`src/rtl/adder_bist_controller_pkg.sv`:
```
//==============================================================================
// Module   : adder_bist_controller_pkg
// Brief    : Shared state encoding and width helpers for the adder BIST.
// Revision : 1.0
//==============================================================================
`default_nettype none

package adder_bist_controller_pkg;

    typedef enum logic [1:0] {
        ST_IDLE   = 2'd0,
        ST_SETTLE = 2'd1,
        ST_CHECK  = 2'd2,
        ST_DONE   = 2'd3
    } bist_state_e;

    // Vector layout is {c_0, b, a}, so one extra bit above the two operands.
    function automatic int vec_width(input int width);
        return 2 * width + 1;
    endfunction

    // One more bit than the vector so the count can hold the full vector total.
    function automatic int cnt_width(input int width);
        return 2 * width + 2;
    endfunction

    function automatic int wait_width(input int settle);
        return (settle > 1) ? $clog2(settle) : 1;
    endfunction

endpackage : adder_bist_controller_pkg

`default_nettype wire

```
`src/rtl/adder_bist_controller_vec_gen.sv`:
```
//==============================================================================
// Module   : adder_bist_controller_vec_gen
// Brief    : Exhaustive vector counter whose register directly drives the adder.
// Revision : 1.0
//==============================================================================
`default_nettype none

module adder_bist_controller_vec_gen
    import adder_bist_controller_pkg::*;
#(
    parameter int WIDTH = 4
) (
    input  logic             clk,
    input  logic             rst,
    input  logic             i_clear,
    input  logic             i_advance,
    output logic             o_last,
    output logic [WIDTH-1:0] o_a,
    output logic [WIDTH-1:0] o_b,
    output logic             o_c0
);

    localparam int VW = vec_width(WIDTH);

    logic [VW-1:0] r_vec;

    always_ff @(posedge clk or posedge rst) begin
        if (rst) begin
            r_vec <= '0;
        end else if (i_clear) begin
            r_vec <= '0;
        end else if (i_advance) begin
            r_vec <= r_vec + VW'(1);
        end
    end

    assign o_last = &r_vec;
    assign o_a    = r_vec[WIDTH-1:0];
    assign o_b    = r_vec[2*WIDTH-1:WIDTH];
    assign o_c0   = r_vec[2*WIDTH];

endmodule : adder_bist_controller_vec_gen

`default_nettype wire

```
`src/rtl/adder_bist_controller.sv`:
```
//==============================================================================
// Module   : adder_bist_controller
// Brief    : Exhaustive BIST driver/checker for a combinational WIDTH-bit adder.
// Revision : 1.0
//==============================================================================
`default_nettype none

module adder_bist_controller
    import adder_bist_controller_pkg::*;
#(
    parameter int WIDTH  = 4,
    parameter int SETTLE = 1
) (
    input  logic                 clk,
    input  logic                 rst,
    input  logic                 start,
    output logic [WIDTH-1:0]     dut_a,
    output logic [WIDTH-1:0]     dut_b,
    output logic                 dut_c0,
    input  logic [WIDTH-1:0]     dut_s,
    input  logic                 dut_c4,
    output logic                 busy,
    output logic                 done,
    output logic                 pass,
    output logic [2*WIDTH+1:0]   err_count,
    output logic                 fail_vld,
    output logic [2*WIDTH:0]     fail_vec
);

    localparam int                VW          = vec_width(WIDTH);
    localparam int                CW          = cnt_width(WIDTH);
    localparam int                WCW         = wait_width(SETTLE);
    localparam logic [WCW-1:0]    c_WCNT_INIT = WCW'(SETTLE - 1);

    bist_state_e      r_state;
    bist_state_e      w_state_nxt;
    logic [WCW-1:0]   r_wcnt;
    logic             w_start_sweep;
    logic             w_advance;
    logic             w_finish;
    logic             w_check;
    logic             w_last;
    logic [WIDTH:0]   w_expected;
    logic             w_mismatch;

    adder_bist_controller_vec_gen #(
        .WIDTH     (WIDTH)
    ) u_vec_gen (
        .clk       (clk),
        .rst       (rst),
        .i_clear   (w_start_sweep),
        .i_advance (w_advance),
        .o_last    (w_last),
        .o_a       (dut_a),
        .o_b       (dut_b),
        .o_c0      (dut_c0)
    );

    always_ff @(posedge clk or posedge rst) begin
        if (rst) begin
            r_state <= ST_IDLE;
        end else begin
            r_state <= w_state_nxt;
        end
    end

    always_comb begin
        w_state_nxt   = r_state;
        w_start_sweep = 1'b0;
        w_advance     = 1'b0;
        w_finish      = 1'b0;
        w_check       = 1'b0;
        case (r_state)
            ST_IDLE, ST_DONE: begin
                if (start) begin
                    w_start_sweep = 1'b1;
                    w_state_nxt   = ST_SETTLE;
                end
            end
            ST_SETTLE: begin
                if (r_wcnt == '0) begin
                    w_state_nxt = ST_CHECK;
                end
            end
            ST_CHECK: begin
                w_check = 1'b1;
                if (w_last) begin
                    w_finish    = 1'b1;
                    w_state_nxt = ST_DONE;
                end else begin
                    w_advance   = 1'b1;
                    w_state_nxt = ST_SETTLE;
                end
            end
            default: begin
                w_state_nxt = ST_IDLE;
            end
        endcase
    end

    // Adder outputs are only trusted in CHECK; anything seen while settling is ignored.
    assign w_expected = {1'b0, dut_a} + {1'b0, dut_b} + {{WIDTH{1'b0}}, dut_c0};
    assign w_mismatch = w_check && ({dut_c4, dut_s} != w_expected);

    always_ff @(posedge clk or posedge rst) begin
        if (rst) begin
            r_wcnt <= '0;
        end else if (w_start_sweep || w_advance) begin
            r_wcnt <= c_WCNT_INIT;
        end else if ((r_state == ST_SETTLE) && (r_wcnt != '0)) begin
            r_wcnt <= r_wcnt - WCW'(1);
        end
    end

    always_ff @(posedge clk or posedge rst) begin
        if (rst) begin
            busy      <= 1'b0;
            done      <= 1'b0;
            err_count <= '0;
            fail_vld  <= 1'b0;
            fail_vec  <= '0;
        end else if (w_start_sweep) begin
            busy      <= 1'b1;
            done      <= 1'b0;
            err_count <= '0;
            fail_vld  <= 1'b0;
            fail_vec  <= '0;
        end else begin
            if (w_mismatch) begin
                err_count <= err_count + CW'(1);
                if (!fail_vld) begin
                    fail_vld <= 1'b1;
                    fail_vec <= VW'({dut_c0, dut_b, dut_a});
                end
            end
            if (w_finish) begin
                busy <= 1'b0;
                done <= 1'b1;
            end
        end
    end

    assign pass = done && (err_count == '0);

endmodule : adder_bist_controller

`default_nettype wire
```
`config.mk`:
```
export PLATFORM = asap7
export DESIGN_NAME = adder_bist_controller
export DESIGN_NICKNAME = d
export VERILOG_FILES = /design/src/rtl/adder_bist_controller_pkg.sv /design/src/rtl/adder_bist_controller_vec_gen.sv /design/src/rtl/adder_bist_controller.sv
export SDC_FILE = /design/constraint.sdc
export NUM_CORES = 1
export LEC_CHECK = 0
export ABC_AREA = 1
export BUFFER_PORTS_ARGS = -buffer_cell BUFx2_ASAP7_75t_R
export CAP_MARGIN = 15
export CORE_MARGIN = 1
export CORE_UTILIZATION = 53
export CORNER = WC
export CTS_BUF_LIST = BUFx4_ASAP7_75t_R
export DETAILED_ROUTE_END_ITERATION = 8
export PLACE_DENSITY_LB_ADDON = 0.05
export SYNTH_ARGS = -nofsm -noshare
export SYNTH_HDL_FRONTEND = slang
export SYNTH_SLANG_ARGS = --single-unit
export TNS_END_PERCENT = 20
```
`constraint.sdc`:
```
# times in ps, capacitances in fF
create_clock -name clk -period 620 [get_ports clk]
set_input_delay 93 -clock clk [delete_from_list [all_inputs] [get_ports clk]]
set_output_delay 93 -clock clk [all_outputs]
set_load 1 [all_outputs]
```
==> Word level (Yosys, flattened, before mapping) <==
Cells that the tools add are included.
{ "totals": {"ff_bits": 34, "latchBits": 0, "mem_bits_rw": 0, "mem_bits_ro": 0, "in_bits": 8, "output_inout_bits": 32, "wordCells": 60, "memories": 0} }
{ "op_classes": {"add_sub_neg": 5, "n_mul": 0, "div": 0, "n_lt_le_gt_ge": 0, "eq_ne": 7, "shift": 0, "muxes": 26, "bitwise_logic": 0, "n_reduce_logical": 14} }
{ "op_table": {"columns": ["operator", "n"], "rows": [
  ["9-bit 2-to-1 mux", 5],
  ["10-bit 2-to-1 mux", 2],
  ["1-bit 2-to-1 mux", 15],
  ["10-bit by 1-bit adder with 10-bit output (second input constant)", 1],
  ["10-bit zero test", 1],
  ["9-bit by 1-bit adder with 9-bit output (second input constant)", 1],
  ["9-bit AND reduction", 1],
  ["2-bit nonzero test", 4],
  ["2-bit 2-to-1 mux", 3],
  ["2-bit one-hot mux with 3 select lines", 1],
  ["4-bit by 4-bit adder with 5-bit output", 1],
  ["5-bit by 1-bit adder with 5-bit output", 1],
  ["5-bit inequality test", 1],
  ["2-bit equality test (second input constant)", 2],
  ["2-bit inequality test (second input constant)", 2],
  ["2-bit AND reduction", 2],
  ["1-bit logical AND", 3],
  ["2-bit by 1-bit equality test with 1-bit output (second input constant)", 1],
  ["2-bit zero test", 1],
  ["2-bit by 1-bit inequality test with 1-bit output (second input constant)", 1],
  ["2-bit OR reduction", 1],
  ["1-bit logical OR", 1],
  ["1-bit subtractor (second input constant)", 1]
]} }

==> Logic depth before layout (Yosys ltp) <==
Gate-level depths: netlist of the first run.
{ "logic_depth": {"depth_word": 6, "mapped_depth": 13} }

==> Cells and area by module <==
A second synthesis of the first run with hierarchy kept.
{ "unflattened": {"hier_cells": 279, "hier_area_um2": 35.240} }
{ "modules_own_cells": {"columns": ["mod", "instances", "cells_per_inst", "area_each_um2"], "rows": [
  ["adder_bist_controller", 1, 217, 26.754],
  ["adder_bist_controller_vec_gen", 1, 62, 8.486]
]} }

==> Least setup slack after synthesis of the first run <==
Ideal clock, no wire load.
{ "synth_timing": {"kind": "reg-to-reg", "from": "register u_vec_gen.r_vec[0]", "to": "register fail_vec[0]", "setup_time_ps": 37.2, "arrival_ps": 597.8, "path_slack_ps": -15.0, "stages_incl_launch_ff": 14, "path_buffers": 1, "period_less_slack_ps": 635.0, "cell_sequence": "DFFASRHQNx1 INVx1 FAx1 FAx1 BUFx2 INVx1 AOI21x1 OAI21x1 AND2x2 NOR2x1 AOI21x1 AOI21x1 NAND2x1 NAND2x1"} }
{ "synth_via": {"elab_chain_len": 6, "word_cells_on_any_way": 9} }
{ "synth_rtl": {"columns": ["element", "line_no", "source"], "rows": [
  ["start: declaration", "adder_bist_controller_vec_gen.sv:25", "logic [VW-1:0] r_vec;"],
  ["start signal: assignment", "adder_bist_controller_vec_gen.sv:33", "r_vec <= r_vec + VW'(1);"],
  ["4-bit by 4-bit adder with 5-bit output", "adder_bist_controller.sv:102", "assign w_expected = {1'b0, dut_a} + {1'b0, dut_b} + {{WIDTH{1'b0}}, dut_c0};"],
  ["5-bit by 1-bit adder with 5-bit output", "adder_bist_controller.sv:102", null],
  ["5-bit inequality test", "adder_bist_controller.sv:103", "assign w_mismatch = w_check && ({dut_c4, dut_s} != w_expected);"],
  ["1-bit logical AND", "adder_bist_controller.sv:103", null],
  ["2-bit nonzero test (no line)", null, null],
  ["2-bit AND reduction (no line)", null, null],
  ["end signal: assignment", "adder_bist_controller.sv:133", "fail_vec <= VW'({dut_c0, dut_b, dut_a});"],
  ["end: declaration", "adder_bist_controller.sv:27", "output logic [2*WIDTH:0] fail_vec"]
]} }
Several ways; a longest one is shown, not always the timed one. The select of a mux whose other input is x is not followed.
A chain may end at the register's enable or synchronous reset.

==> Worst setup path after layout of the first run <==
{ "layout_timing": {"from": "register u_vec_gen.r_vec[8]", "to": "register err_count[8]"} }
{ "layout_via": {"elab_chain_len": 4} }
{ "layout_rtl": {"columns": ["element", "line_no", "source"], "rows": [
  ["5-bit by 1-bit adder with 5-bit output", "adder_bist_controller.sv:102", null],
  ["5-bit inequality test", "adder_bist_controller.sv:103", null],
  ["1-bit logical AND", "adder_bist_controller.sv:103", null],
  ["2-bit nonzero test (no line)", null, null],
  ["end signal: assignment", "adder_bist_controller.sv:130", "err_count <= err_count + CW'(1);"],
  ["end: declaration", "adder_bist_controller.sv:25", "output logic [2*WIDTH+1:0] err_count,"]
]} }
Every way passes these cells.

==> impl_metrics.yaml, run 1 <==
run_status:
  status: "finished clean"
clocking:
  cts_tree: "built"
  numCtsBuffers: 5
  holdBufCountCts: 0
  clkSinkCount: 34
  clock_latency_ps: 78
  postCtsSetupBuffers: 0
  ctsResizeCount: 0
  htree_levels: 2
  clock_path_buffers: 2
  clk_pin_slew_ps: 33
  cts_root_buf: "BUFx4"
setup_path:
  cp.required_ps: 671
  r2r-end: "err_count[8]$_DFFE_PP0P_"
  critical_path_class: "flop to flop"
  slowest_delay_ps: 102
  cp_max_fo: 15
  crit_slowest_cell: "DFFASRHQNx1"
  crit_chain: "INVx1, FAx1, FAx1, BUFx2, AOI21x1, OAI21x1, AND2x2, NOR2x1, AOI21x1, BUFx5, NAND2x1, AND2x2, NOR2x1"
  r2r_setup_slack_ps: 25
  end_kind: "flop"
  r2r_cells: 13
  worst-path-buf-inv: 3
  cp-start-kind: "flop"
  path_delay_family: "buffers and inverters"
  cp.arrival_ps: 646
  r2r-start: "u_vec_gen.r_vec[8]$_DFFE_PP0P_"
global_route:
  track_usage_pct: 7.688
  first_global_vias: 2212
  grt_pass1_wl_um: 990
  grt_max_degree: 35
  grt_overflow_total: 0
yosys:
  yosys_warnings: 1
  synthCells: 260
  ys_top_cells_by_area: "DFFASRHQNx1, NAND2x1, NOR2x1, AOI21x1, INVx1"
  synth_area_leader_cell: "DFFASRHQNx1"
  seq_area_frac_synth_pct: 39.15
  syn-cell-area_um2: 32.92
  synth.avg_cell_area_um2: 0.1266
  synth_top_area_share_pct: 39.15
  ys_types: 28
  ys_ff_latch: 34
die:
  initial_core_util_pct: 55.62
  rows: 28
  core_area_um2: 59.19
  die_w_um: 9.881
  die_area_um2: 97.63
  pin_count: 40
  die_h_um: 9.881
final_layout:
  design_area_um2: 39.95
  drive_gt1_share_pct: 24.06
  final_cell_mix: "BUFx2, INVx1, NAND2x1"
  final_common_cell: "BUFx2"
  final_nets: 354
  final_core_util_pct: 67.49
  fill_cells: 366
  areaGrowthSynthToFinish_pct: 21.34
  diodes: 0
timing:
  finClkSkew_ps: 5.943
  final_max_slew_viol_count: 0
  tightest_slew_ps: 228.2
  period_share_pct: 95.96
  setup_viol: 0
  fin_crit_ps: 594.9
  timing.fmax_ghz: 1.681
  hold_violations: 0
  relSlewSlack_pct: 28.68
  whs_ps: 67.82
drt:
  vias: 2281
  vias_per_cell: 5.688
  drt_first_pass_iters: 3
  drt-total-wl_um: 583
  drc: 0
  drtIter0Drc: 49
  avgRoutedWirePerCell_um: 1.454
  final_antenna_net_count: 0
place:
  hpwl_um: 465.1
  placed_area_um2: 39.00
  portBuffers: 39
  gp_congestion: 0.5744
power:
  p_sw_share_pct: 34.18
  clockPowerShare_pct: 25.8
  intPower_w: 0.00007871
  p_sw_w: 0.00004111
  seqPwrFrac_pct: 45.4
  fin_total_pwr_w: 0.0001203
  p_comb_share_pct: 28.8
  leakage_nw: 449.5
  irDropWorstVdd_mv: 0.8219
  powerDensity_mw_per_mm2: 3010
hold_path:
  hold_path_class: "input port to async pin"
job:
  drv_cap: 0
## per-layer routing
layer / wire length (um) / track usage (%)
M2: 220 / 17.45
M3: 290 / 15.39
M4: 48 / 2.274
M5: 23 / 2.369
M6: 0 / 0
M7: 0 / 0
## cells by family (layout without fill, tap and decap cells)
| logic type | count (synthesis) | in the layout | synth area share [%] |
|---|---|---|---|
| and+or+nand+nor | 110 | 110 | 30.12 |
| buffers and inverters | 57 | 109 | 9.035 |
| AOI/OAI and AO/OA | 49 | 49 | 16.78 |
| DFF | 34 | 34 | 39.15 |
| xor gates and xnor gates | 7 | 7 | 3.543 |
| adders and majority gates | 2 | 2 | 1.240 |
| other | 1 | 34 | 0.1329 |
## cells in the mapped netlist (all sizes together)
master,n
NOR2,32
XOR2,4
OR2,1
NAND3,2
TIEHI,1
NAND2,45
AOI21,19
FA,2
OAI21,10
DFFASRHQN,34
AND3,12
AND5,1
OR3,2
AND4,4
INV,49
AOI211,3
OA21,1
AOI22,2
AND2,11
BUF,8
XNOR2,3
AO21,14
## sequential cells by signal, indices dropped and copies added (netlist names)
name	cells
r_wcnt	1
busy	1
fail_vec	9
err_count	10
fail_vld	1
done	1
r_state	2
u_vec_gen.r_vec	9
## worst max path at each step
stage | start | to | slack, ps | cells past startpoint
after floorplan | u_vec_gen.r_vec[0]$_DFFE_PP0P_ | fail_vec[0]$_DFFE_PP0P_ | 7 | 13
after global placement | u_vec_gen.r_vec[4]$_DFFE_PP0P_ | err_count[8]$_DFFE_PP0P_ | 32 | 13
after detailed placement | u_vec_gen.r_vec[8]$_DFFE_PP0P_ | err_count[8]$_DFFE_PP0P_ | 15 | 13
after CTS | u_vec_gen.r_vec[8]$_DFFE_PP0P_ | err_count[8]$_DFFE_PP0P_ | 10 | 13
after global routing | u_vec_gen.r_vec[8]$_DFFE_PP0P_ | err_count[8]$_DFFE_PP0P_ | -0.03 | 13
final | u_vec_gen.r_vec[8]$_DFFE_PP0P_ | err_count[8]$_DFFE_PP0P_ | 25 | 13
## stage by stage
step | setup WS [ps] | TNS [ps] | std cells
after CTS | 10.18 | 0 | 399
after global routing | -0.03070 | -0.03070 | 401
final | 25.06 | 0 | 401
after detailed placement | 15.13 | 0 | 391
after global placement | 31.87 | 0 | 391
after floorplan | 6.811 | 0 | 293
## cell type report
type / instances / area, um2 / share of cell area, %
Sequential cell: 34 / 12.89 / 32.26
Tie cell: 34 / 1.487 / 3.723
Timing Repair Buffer: 52 / 3.922 / 9.818
Multi-Input combinational cell: 168 / 17.01 / 42.59
Inverter: 49 / 2.274 / 5.693
Tap cell: 56 / 1.633 / 4.088
Clock buffer: 6 / 0.6124 / 1.533
Clock inverter: 2 / 0.1166 / 0.2920
## power groups by stage
stage	Combinational [W]	Sequential (W)	Clock [W]
5_1_grt	0.0000372	0.0000551	0.0000333
2_1_floorplan	0.0000247	0.0000546	0
6_report	0.0000346	0.0000546	0.0000310
3_5_place_dp	0.0000349	0.0000556	0
3_3_place_gp	0.0000347	0.0000558	0
4_1_cts	0.0000350	0.0000546	0.0000319
No activity file was read; power rests on OpenSTA's default activity.
==> run 2, diff against run 1 <==
Settings changed: ABC_AREA 1 to 0, CORE_UTILIZATION 53 to 58.
Clock period 620 ps to 590 ps, I/O delays scaled along.
==> run 2 against run 1 <==
Hold slack worse by 4.5 ps. Count of clock-buffer cells in the layout stayed put. Final area is 7.3% lower. Synthesized area is 4.7% lower. Clock power is 7.4% higher. Critical path type unchanged. Largest cell class unchanged. Highest routed layer unchanged.
==> impl_metrics.yaml, run 2 <==
yosys:
  synthCells: 218
  syn-cell-area_um2: 31.38
  synth_comb_area_leader: "simple AND/OR/NAND/NOR gates"
  synth_most_common_cell: "INVx1"
  synth_compound_area_share_pct: 16.96
  yosys_warnings: 1
  synth_area_leader_cell: "DFFASRHQNx1"
  ys_top_cells_by_area: "DFFASRHQNx1, AOI211x1, INVx1, OAI21x1, OR3x1"
  synth.avg_cell_area_um2: 0.1439
  synthXorXnorAreaFrac_pct: 6.831
  ys_ff_latch: 34
  synth_top_area_share_pct: 41.08
  async_reset_ff_share_pct: 100.0
  synthFlopType: "DFFASRHQNx1"
  synth-adder-area-share_pct: 2.556
  yosys-top-cells-count: "INVx1, DFFASRHQNx1, OR3x1"
  ys_types: 34
  yosys.area_share.simple_pct: 20.40
  seq_area_frac_synth_pct: 41.08
drt:
  vias: 2219
  avgRoutedWirePerCell_um: 1.701
  vias_per_cell: 6.451
  drtIter0Drc: 59
  drc: 0
  drt-total-wl_um: 585
  final_antenna_net_count: 0
  drt_first_pass_iters: 3
final_layout:
  diodes: 0
  areaGrowthSynthToFinish_pct: 17.98
  fill_cells: 282
  largestRegisters: "err_count: 10 flops, fail_vec: 9 flops, u_vec_gen.r_vec: 9 flops"
  largest_reg_flops: 10
  final_common_cell: "BUFx2"
  final_nets: 301
  design_area_um2: 37.02
  regArea_um2: 12.89
  final_cell_mix: "BUFx2, INVx1, DFFASRHQNx1, TIEHIx1"
  top_register: "err_count"
  multi_input_comb_area_um2: 14.74
  drive_gt1_share_pct: 35.96
clocking:
  clock_path_buffers: 2
  clock_latency_ps: 80
  numCtsBuffers: 5
  cts_tree: "built"
  clk_pin_slew_ps: 32
  htree_levels: 2
  clkSinkCount: 34
  cts_root_buf: "BUFx4"
power:
  irDropWorstVdd_mv: 0.8735
  p_sw_w: 0.00004111
  powerDensity_mw_per_mm2: 3342
  clockPowerShare_pct: 26.9
  intPower_w: 0.00008220
  leakage_nw: 421.7
  seqPwrFrac_pct: 45.2
  fin_total_pwr_w: 0.0001237
  p_comb_share_pct: 27.9
  p_sw_share_pct: 33.23
job:
  drv_cap: 0
die:
  die_area_um2: 87.52
  die_w_um: 9.355
  die_h_um: 9.355
  pin_count: 40
  rows: 26
  initial_core_util_pct: 61.31
  core_area_um2: 51.18
setup_path:
  r2r_cells: 10
  end_kind: "flop"
  cp_max_fo: 19
  crit_slowest_cell: "DFFASRHQNx1"
  crit_chain: "INVx2, FAx1, FAx1, XOR2x2, XNOR2x1, OR3x1, OR4x1, BUFx6f, AND4x2, AOI211x1"
  slowest_delay_ps: 102
  r2r_setup_slack_ps: 18
  critical_path_class: "flop to flop"
  cp-start-kind: "flop"
  cp_common_cell: "FAx1"
  r2r-start: "u_vec_gen.r_vec[4]$_DFFE_PP0P_"
  cp.arrival_ps: 615
  cp.required_ps: 633
  r2r-end: "fail_vec[7]$_DFFE_PP0P_"
timing:
  relSlewSlack_pct: 28.19
  tns_ps: 0
  worst_slack_ps: 17.83
  final_max_slew_viol_count: 0
  timing.fmax_ghz: 1.748
  setup_viol: 0
  fin_crit_ps: 572.2
  tightest_slew_ps: 229.8
  period_share_pct: 96.98
  finClkSkew_ps: 5.441
  hold_violations: 0
run_status:
  status: "finished clean"
place:
  post-place-ws_ps: 7.211
  hpwl_um: 432.3
  placed_area_um2: 36.09
  gp_congestion: 0.5453
  portBuffers: 39
hold_path:
  hold_path_class: "input port to async pin"
global_route:
  first_global_vias: 2040
  grt_overflow_total: 0
  track_usage_pct: 8.527
  grt_max_degree: 35
  grt_pass1_wl_um: 958
## run 2: cell count changes after synthesis, sizes merged, moves of 3 or more
cell	change
MAJ	+3
NAND2	-39
AOI211	+8
INV	-10
OA211	+5
OR4	+8
OR3	+10
AND4	+9
BUF	+11
NOR2	-30
XNOR2	+7
AOI21	-19
AO21	-6
## run 2: how the worst max path moves through the flow
stage                                    from                  endpoint  slack, ps  cells past startpoint
2_1_floorplan  u_vec_gen.r_vec[0]$_DFFE_PP0P_  err_count[3]$_DFFE_PP0P_        -21                     11
3_3_place_gp   u_vec_gen.r_vec[4]$_DFFE_PP0P_   fail_vec[4]$_DFFE_PP0P_         17                     10
3_5_place_dp   u_vec_gen.r_vec[0]$_DFFE_PP0P_   fail_vec[7]$_DFFE_PP0P_          7                     10
4_1_cts        u_vec_gen.r_vec[4]$_DFFE_PP0P_   fail_vec[4]$_DFFE_PP0P_          5                     10
5_1_grt        u_vec_gen.r_vec[4]$_DFFE_PP0P_   fail_vec[8]$_DFFE_PP0P_         -1                      9
6_report       u_vec_gen.r_vec[4]$_DFFE_PP0P_   fail_vec[7]$_DFFE_PP0P_         18                     10
## run 2: timing repair
| action | CTS | global route |
|---|---|---|
| setup endpoints to repair | 0 | 16 |
| gates resized for setup | 0 | 3 |
| hold buffers | 0 | 0 |
| setup buffers | 0 | 2 |
## run 2: power by group through the flow
| stage | Clock [W] | Combinational (W) | Sequential, W |
|---|---|---|---|
| 3_5_place_dp | 0 | 0.0000347 | 0.0000569 |
| 5_1_grt | 0.0000352 | 0.0000366 | 0.0000565 |
| 4_1_cts | 0.0000336 | 0.0000347 | 0.0000558 |
| 2_1_floorplan | 0 | 0.0000320 | 0.0000556 |
| 6_report | 0.0000333 | 0.0000346 | 0.0000559 |
| 3_3_place_gp | 0 | 0.0000344 | 0.0000569 |
## run 2: critical path: cells and delay by family (launching register included)
kind / cells / cell delay [ps]
AO/OA/AOI/OAI: 1 / 22
adder cells (fa/ha/maj): 2 / 103
AND/OR/NAND/NOR: 3 / 143
flip-flops: 1 / 102
XOR/XNOR: 2 / 92
buffers and inverters: 2 / 68
## run 2: kinds of logic (layout without fill, tap and decap cells)
family	Yosys count	in the layout
other	1	34
buffers and inverters	58	99
flip-flops	34	34
AO/OA/AOI/OAI	41	41
AND/OR/NAND/NOR	66	66
adder cells (fa/ha/maj)	5	5
XOR/XNOR	13	13
## run 2: layout make-up
class                   instances  share of cell area, %
multi-input cells             125                  39.82
well taps                      52                  4.096
tie cells                      34                  4.017
clock inverters                 2                 0.3151
flip-flops and latches         34                  34.82
clock buffers                   6                  1.654
inverters                      39                  4.766
repair buffers                 52                  10.52
## run 2: stage by stage
stage               cells  util [%]  hold slack [ps]
finish                344     72.34            63.27
global route          344     72.34            66.62
CTS                   342     71.94            64.39
detailed placement    334     70.51            83.35
global placement      334     70.51            82.69
floorplan             251         -            79.35
## run 2: layer usage
| metal | vias to the layer above | track usage, % | routed length [um] |
|---|---|---|---|
| M4 | 28 | 3.000 | 61 |
| M5 | 0 | 3.182 | 23 |
| M6 | 0 | 0 | 0 |
| M1 | 836 | - | - |
| M7 | - | 0 | 0 |
| M2 | 1218 | 19.56 | 219 |
| M3 | 137 | 16.16 | 281 |
